### src/rtl/track_segment_arbiter.sv
// Round-robin owner of one single-track segment: grant, switch settle,
// occupancy watchdog with latched fault, dead time before the next grant.
//
// Ports:
//   Clock      in   rising-edge clock
//   RESET_N    in   asynchronous active-low reset
//   REQ        in   [NUM_TRAINS]   train i waiting at entry (level)
//   EXIT       in   [NUM_TRAINS]   train i sensed at exit (level)
//   FAULT_CLR  in   operator clear of a latched fault
//   SW         out  [SW_W]         switch setting = granted train index
//   D          out  [2*NUM_TRAINS] per-train drive, 01=go 00=stop
//   GRANT      out  [NUM_TRAINS]   one-hot segment owner, 0 when free
//   BUSY       out  arbiter not idle
//   FAULT      out  occupancy timeout latched
module track_segment_arbiter #(
    parameter int NUM_TRAINS     = 2,
    parameter int SETTLE_CYCLES  = 4,
    parameter int CLEAR_CYCLES   = 2,
    parameter int MAX_OCC_CYCLES = 1000,
    parameter int CNT_W          = 16,
    localparam int SW_W          = $clog2(NUM_TRAINS)
) (
    input  logic                    Clock,
    input  logic                    RESET_N,
    input  logic [NUM_TRAINS-1:0]   REQ,
    input  logic [NUM_TRAINS-1:0]   EXIT,
    input  logic                    FAULT_CLR,
    output logic [SW_W-1:0]         SW,
    output logic [2*NUM_TRAINS-1:0] D,
    output logic [NUM_TRAINS-1:0]   GRANT,
    output logic                    BUSY,
    output logic                    FAULT
);

    localparam int DW = 2 * NUM_TRAINS;

    typedef enum logic [2:0] {
        S_IDLE,
        S_SETTLE,
        S_OCC,
        S_CLEAR,
        S_FAULT
    } state_e;

    state_e                  state_q;
    logic [CNT_W-1:0]        timer_q;
    logic [SW_W-1:0]         ptr_q;
    logic [SW_W-1:0]         sw_q;
    logic [DW-1:0]           d_q;
    logic [NUM_TRAINS-1:0]   grant_q;
    logic                    busy_q;
    logic                    fault_q;

    logic                    pick_vld;
    logic [SW_W-1:0]         pick_idx;
    logic [SW_W-1:0]         ptr_d;
    logic [CNT_W-1:0]        timer_inc;
    int                      cand;

    // First requester at or above the pointer, wrapping to train 0.
    always_comb begin
        pick_vld = 1'b0;
        pick_idx = '0;
        cand     = 0;
        for (int i = 0; i < NUM_TRAINS; i++) begin
            cand = int'(ptr_q) + i;
            if (cand >= NUM_TRAINS) cand = cand - NUM_TRAINS;
            if (!pick_vld && REQ[cand]) begin
                pick_vld = 1'b1;
                pick_idx = SW_W'(cand);
            end
        end
    end

    assign ptr_d = (sw_q == SW_W'(NUM_TRAINS - 1)) ? '0 : sw_q + SW_W'(1);

    // Saturating count; never wraps back to zero.
    assign timer_inc = (timer_q == '1) ? timer_q : timer_q + CNT_W'(1);

    always_ff @(posedge Clock or negedge RESET_N) begin
        if (!RESET_N) begin
            state_q <= S_IDLE;
            timer_q <= '0;
            ptr_q   <= '0;
            sw_q    <= '0;
            d_q     <= '0;
            grant_q <= '0;
            busy_q  <= 1'b0;
            fault_q <= 1'b0;
        end else begin
            case (state_q)
                S_IDLE: begin
                    if (pick_vld) begin
                        state_q <= S_SETTLE;
                        timer_q <= '0;
                        sw_q    <= pick_idx;
                        grant_q <= NUM_TRAINS'(1) << pick_idx;
                        busy_q  <= 1'b1;
                    end
                end
                S_SETTLE: begin
                    // A train backing off before go must never see 01.
                    if (!REQ[sw_q]) begin
                        state_q <= S_IDLE;
                        timer_q <= '0;
                        grant_q <= '0;
                        busy_q  <= 1'b0;
                    end else if (timer_q == CNT_W'(SETTLE_CYCLES - 1)) begin
                        state_q <= S_OCC;
                        timer_q <= '0;
                        d_q     <= DW'(1) << {sw_q, 1'b0};
                    end else begin
                        timer_q <= timer_inc;
                    end
                end
                S_OCC: begin
                    // Exit beats a timeout landing on the same cycle.
                    if (EXIT[sw_q]) begin
                        state_q <= S_CLEAR;
                        timer_q <= '0;
                        d_q     <= '0;
                        grant_q <= '0;
                        ptr_q   <= ptr_d;
                    end else if (timer_q == CNT_W'(MAX_OCC_CYCLES - 1)) begin
                        state_q <= S_FAULT;
                        timer_q <= '0;
                        d_q     <= '0;
                        grant_q <= '0;
                        fault_q <= 1'b1;
                    end else begin
                        timer_q <= timer_inc;
                    end
                end
                S_CLEAR: begin
                    if (timer_q == CNT_W'(CLEAR_CYCLES - 1)) begin
                        state_q <= S_IDLE;
                        timer_q <= '0;
                        busy_q  <= 1'b0;
                    end else begin
                        timer_q <= timer_inc;
                    end
                end
                S_FAULT: begin
                    if (FAULT_CLR) begin
                        state_q <= S_IDLE;
                        timer_q <= '0;
                        busy_q  <= 1'b0;
                        fault_q <= 1'b0;
                    end
                end
                default: begin
                    state_q <= S_IDLE;
                    timer_q <= '0;
                    d_q     <= '0;
                    grant_q <= '0;
                    busy_q  <= 1'b0;
                    fault_q <= 1'b0;
                end
            endcase
        end
    end

    assign SW    = sw_q;
    assign D     = d_q;
    assign GRANT = grant_q;
    assign BUSY  = busy_q;
    assign FAULT = fault_q;

endmodule

### config.mk
export PLATFORM = ihp-sg13g2
export DESIGN_NAME = track_segment_arbiter
export DESIGN_NICKNAME = d
export VERILOG_FILES = /design/src/rtl/track_segment_arbiter.sv
export SDC_FILE = /design/constraint.sdc
export NUM_CORES = 1
export LEC_CHECK = 0
export ABC_CLOCK_PERIOD_IN_PS = 1400
export BUFFER_PORTS_ARGS = -buffer_cell sg13g2_buf_1
export CORE_UTILIZATION = 52
export CTS_CLUSTER_DIAMETER = 100
export DETAILED_ROUTE_END_ITERATION = 10
export PLACE_DENSITY = 0.77
export SYNTH_ARGS = -nofsm -noshare
export SYNTH_HDL_FRONTEND = slang
export SYNTH_SLANG_ARGS = --single-unit
### constraint.sdc
create_clock -name Clock -period 1.4 [get_ports Clock]
set_clock_uncertainty 0.2 [all_clocks]
set_input_delay 0.28 -clock Clock [delete_from_list [all_inputs] [get_ports Clock]]
set_output_delay 0.28 -clock Clock [all_outputs]
set_load 0.02 [all_outputs]
# Word level (Yosys, flattened, before mapping)
# Cells that the tools add are included.
# totals
ff_bits	29
in_bits	7
out_inout_bits	9
wordCells	108
# op_classes
add_sub_neg	5
order_cmp	5
n_eq_ne	18
n_shift	2
n_mux	52
n_bitwise	4
n_reduce_logical	14
# op_table
op	n
$mux W16	8
$pmux W16 S5	1
$lt A32 B3 Y1 const B	2
$mux W32	2
$mux W1	21
$mux W3	7
$add A16 B1 Y16 const B	1
$eq A16 B1 Y1 const B	1
$eq A16 B10 Y1 const B	1
$eq A16 B16 Y1 const B	1
$eq A16 B2 Y1 const B	1
$mux W4	4
$ne A2 B2 Y1 const B	8
$pmux W3 S5	1
$pmux W4 S3	1
$reduce_and A4 Y1	3
$reduce_and A5 Y1	2
$mux W2	4
$pmux W2 S4	1
$eq A3 B2 Y1 const B	2
$ne A3 B3 Y1 const B	2
$reduce_and A2 Y1	3
$reduce_or A3 Y1	2
$pmux W1 S5	1
other kinds (17)	20

# Longest topological paths before layout
# depth
ltp_word	12
depth_mapped	8
ltp_nobuf	5

# Worst setup path after synthesis
# OpenSTA, ideal clock, no wires.
# synth_timing
path_type	register to register
from	register sw_q (netlist: SW)
to	register timer_q[3]
setup_time_ns	0.127
arrival_time_ns	1.073
t_required_ns	1.073
slack_ns	0.000
stages_incl_launch_ff	8
path_buffers	2
synth_period_minus_slack_ns	1.400
path_cell_list	dfrbpq_1 -> mux2_1 -> or3_1 -> buf_2 -> o21ai_1 -> buf_2 -> a21oi_1 -> o21ai_1
# synth_between
elab_chain_len	4
word_cells_on_any_way	7
classes_between	7 x mux
# synth_rtl
item	line	source
from (decl)	48	logic [SW_W-1:0] sw_q;
from (signal assigned)	96	sw_q <= pick_idx;
$mux W1 (on tied branches) (2 in a row)	118, 103	
$mux W16 (on tied branches)	118, 103	
$pmux W16 S5 (*)	91	case (state_q)
to (signal assigned)	113	timer_q <= timer_inc;
to (signal assigned)	131	timer_q <= timer_inc;
to (signal assigned)	140	timer_q <= timer_inc;
to (decl)	46	logic [CNT_W-1:0] timer_q;
# Mark *: on every way between the ends. The rest lies on a longest branch, timed or not. The select of a mux whose other input is x is not followed.
# A chain may end at the register's enable or synchronous reset.

# Worst setup path in the final report
# layout_timing
from	register timer_q[2]
to	register timer_q[14]
# layout_between
elab_chain_len	5
word_cells_on_any_way	12
classes_between	1 x add/sub; 4 x eq/ne; 7 x mux
# layout_rtl
item	line	source
$add A16 B1 Y16 / $eq A16 B16 Y1 (equally long branches)	78	assign timer_inc = (timer_q == '1) ? timer_q : timer_q + CNT_W'(1);
$mux W16	78	
$mux W16 (on tied branches)	124, 108	
$mux W16 (on tied branches)	118, 103	
$pmux W16 S5 (*)	91	
# Mark *: on every way between the ends. The rest lies on a longest branch, timed or not.

==> impl_metrics.toml <==
[timing]
setup_ws_ns = -0.0321
finalHoldViolCount = 0
tns_ns = -0.113
period_needed_ns = 1.43
max_freq_mhz = 698
rsz0062_at_grt = "true"
finalSetupViolCount = 5
max_slew_margin_pct = 90.8
drv_fanout = 0
maxSlewViolCount = 0
period_share_pct = 102
tightest_slew_ns = 0.232
finalHoldWorstSlack_ns = 0.0990

[synth]
seq_area_frac_synth_pct = 42.3
netlist.area_leader.share_pct = 42.3
syn_area_um2 = 3130
ys_ff_latch = 27
synthCells = 213
yosysTopAreaCell = "dfrbpq_1"
ys_dominant_reg_cell = "dfrbpq_1"
synthTopCellsByArea = "dfrbpq_1 42%, o21ai_1 9.3%, a21oi_1 5.8%"
synth_cell_types = 25
synth.most_common_cell = "o21ai_1"
synth.avg_cell_area_um2 = 14.7
yosysWarnings = 1
synthTopCellsByCount = "32 x o21ai_1, 27 x dfrbpq_1, 20 x a21oi_1, 20 x nor2_1, 18 x inv_1"

[die]
core-area_um2 = 5840
dieArea_um2 = 12700
die_y_um = 113
die_width_um = 113
ioPinCount = 16
start_util_pct = 53.6
tap_cells = 0
rows = 20

[clock_tree]
cts-htree-levels = 2
cts_hold_buf = 0
clk_pin_slew_ns = 0.05
clkSinkCount = 27
clock_path_buffers = 2
cts_root_buf = "buf_4"
cts_tree = "built"
numCtsBuffers = 5
insertion_delay_ns = 0.19

[routing]
wl_per_cell_um = 21.8
dr.pass1.iters = 4
initialDrtViolationCount = 165
wl_mm = 6.41
remaining_drc_errors = 0
antenna_left = 0
wl_metal2_mm = 3.25
metal4_length_um = 436
vias_per_cell = 6.33
dr_wl_metal3_mm = 2.72
vias = 1861

[final_layout]
nets = 302
fillers = 300
drive_gt1_share_pct = 17.3
layout.cells.non_filler = 294
multiInputGateArea_um2 = 1660
fin_util_pct = 66.5
syn2layout_area_growth_pct = 24.2
diodes = 0
seq_area_um2 = 1340

[place]
place_inst = 278
dp.final_hpwl_mm = 4.88
gp_congestion = 0.475
io_buffers = 13

[global_routing]
grt_pass1_wl_mm = 10.2
grt_usage_pct = 7.10
antenna_found_initial = 0
grt-ovfl-total = 0
grt_start_max_net_pins = 9
grt_pass1_vias = 1759

[pwr]
p_per_area_nw_per_um2 = 682
cellLeakagePower_nw = 143
ir_drop_v = 0.00552

[critical_path]
worst-setup-path-type = "reg2reg"
cp-start-kind = "flip-flop"
worst-path-max-fanout = 5
critPathCaptureType = "flip-flop"
crit_arrival_ns = 1.30
cp.required_ns = 1.27

[status]
status = "finished with violations"
violations = "negative setup slack"

[flow_run]
drv_cap = 0

[min_path]
hold_class = "reg2reg"
[sequential cells by signal, indices dropped and copies added (netlist names)]
register / cells
state_q: 3
SW: 1
FAULT: 1
BUSY: 1
timer_q: 16
GRANT: 2
ptr_q: 1
D: 2
[metrics by stage]
stage                     setup slack [ns]  cell area [um2]  total power, mW
after CTS                          -0.0145             3700             2.54
after global routing                -0.163             3890             2.80
after global placement             -0.0287             3610             2.23
after detailed placement           -0.0183             3610             2.26
after floorplan                   0.000182             3140             1.95
final                              -0.0321             3890             2.65
[power by group]
group,switching [mW],internal [mW],total (mW)
sequential,0.0658,1.25,1.32
clock,0.151,0.134,0.285
combinational,0.570,0.477,1.05
total,0.786,1.87,2.65
[critical path, stage by stage (launching register included)]
cell,delay [ns]
dfrbpq_2,0.21
buf_1,0.11
nand4_1,0.18
nor4_2,0.16
buf_2,0.14
nand3_1,0.10
o21ai_1,0.11
a22oi_1,0.09
[per-layer routing]
| layer | track usage, % | part of all wire, % | vias up |
|---|---|---|---|
| Metal1 | - | - | 941 |
| Metal2 | 18.0 | 51 | 824 |
| Metal3 | 10.9 | 42 | 96 |
| Metal4 | 0.344 | 6.8 | 0 |
| Metal5 | 0 | 0 | - |
[cells by family after synthesis]
family / Yosys count / synth area share (%)
and+or+nand+nor: 87 / 27.4
muxes: 6 / 3.48
DFF: 27 / 42.3
buffers and inverters: 26 / 6.20
AOI/OAI and AO/OA: 66 / 20.4
other: 1 / 0.232
[worst paths after layout]
check / slack (ns) / end / cells after the start / start
min in group asynchronous: 0.25 / timer_q[2] / 1 / RESET_N
max in group asynchronous: 0.47 / timer_q[12] / 2 / RESET_N
max: -0.03 / timer_q[14] / 7 / timer_q[2]
max reg2reg: -0.03 / timer_q[14] / 7 / timer_q[2]
min: 0.1 / BUSY / 2 / BUSY
min reg2reg: 0.1 / BUSY / 2 / BUSY
[cell usage in the layout, fill, tap and decap left out]
cell type	instances
nor4_2	4
nand4_1	8
nand2_1	9
a21oi_1	19
nand3_1	7
buf_4	10
nand2_2	6
buf_2	11
a21o_1	8
a21oi_2	1
dfrbpq_2	9
nand2b_2	1
nor2b_1	1
nor4_1	1
nor2_2	2
and2_1	3
or3_1	2
and4_1	5
nor2_1	18
o21ai_1	32
buf_8	3
tielo	2
nand2b_1	8
and3_1	6
nor3_1	3
a22oi_1	6
buf_1	63
mux2_2	1
dfrbpq_1	18
inv_1	19
and4_2	1
nor3_2	1
mux2_1	5
nor2b_2	1
[what timing repair did]
| item | 4_1_cts | 5_1_grt |
|---|---|---|
| pin swaps | 3 | 13 |
| setup buffers | 1 | 9 |
| gates resized for setup | 2 | 31 |
| setup endpoints to repair | 10 | 23 |
[area by class of cell]
| class | count | share of cell area (%) |
|---|---|---|
| Clock buffer | 5 | 1.87 |
| Clock inverter | 1 | 0.140 |
| Inverter | 18 | 2.52 |
| Multi-Input combinational cell | 159 | 42.6 |
| Sequential cell | 27 | 34.5 |
| Tie cell | 2 | 0.373 |
| Timing Repair Buffer | 82 | 18.0 |
Power figures use the tool's default switching activity.
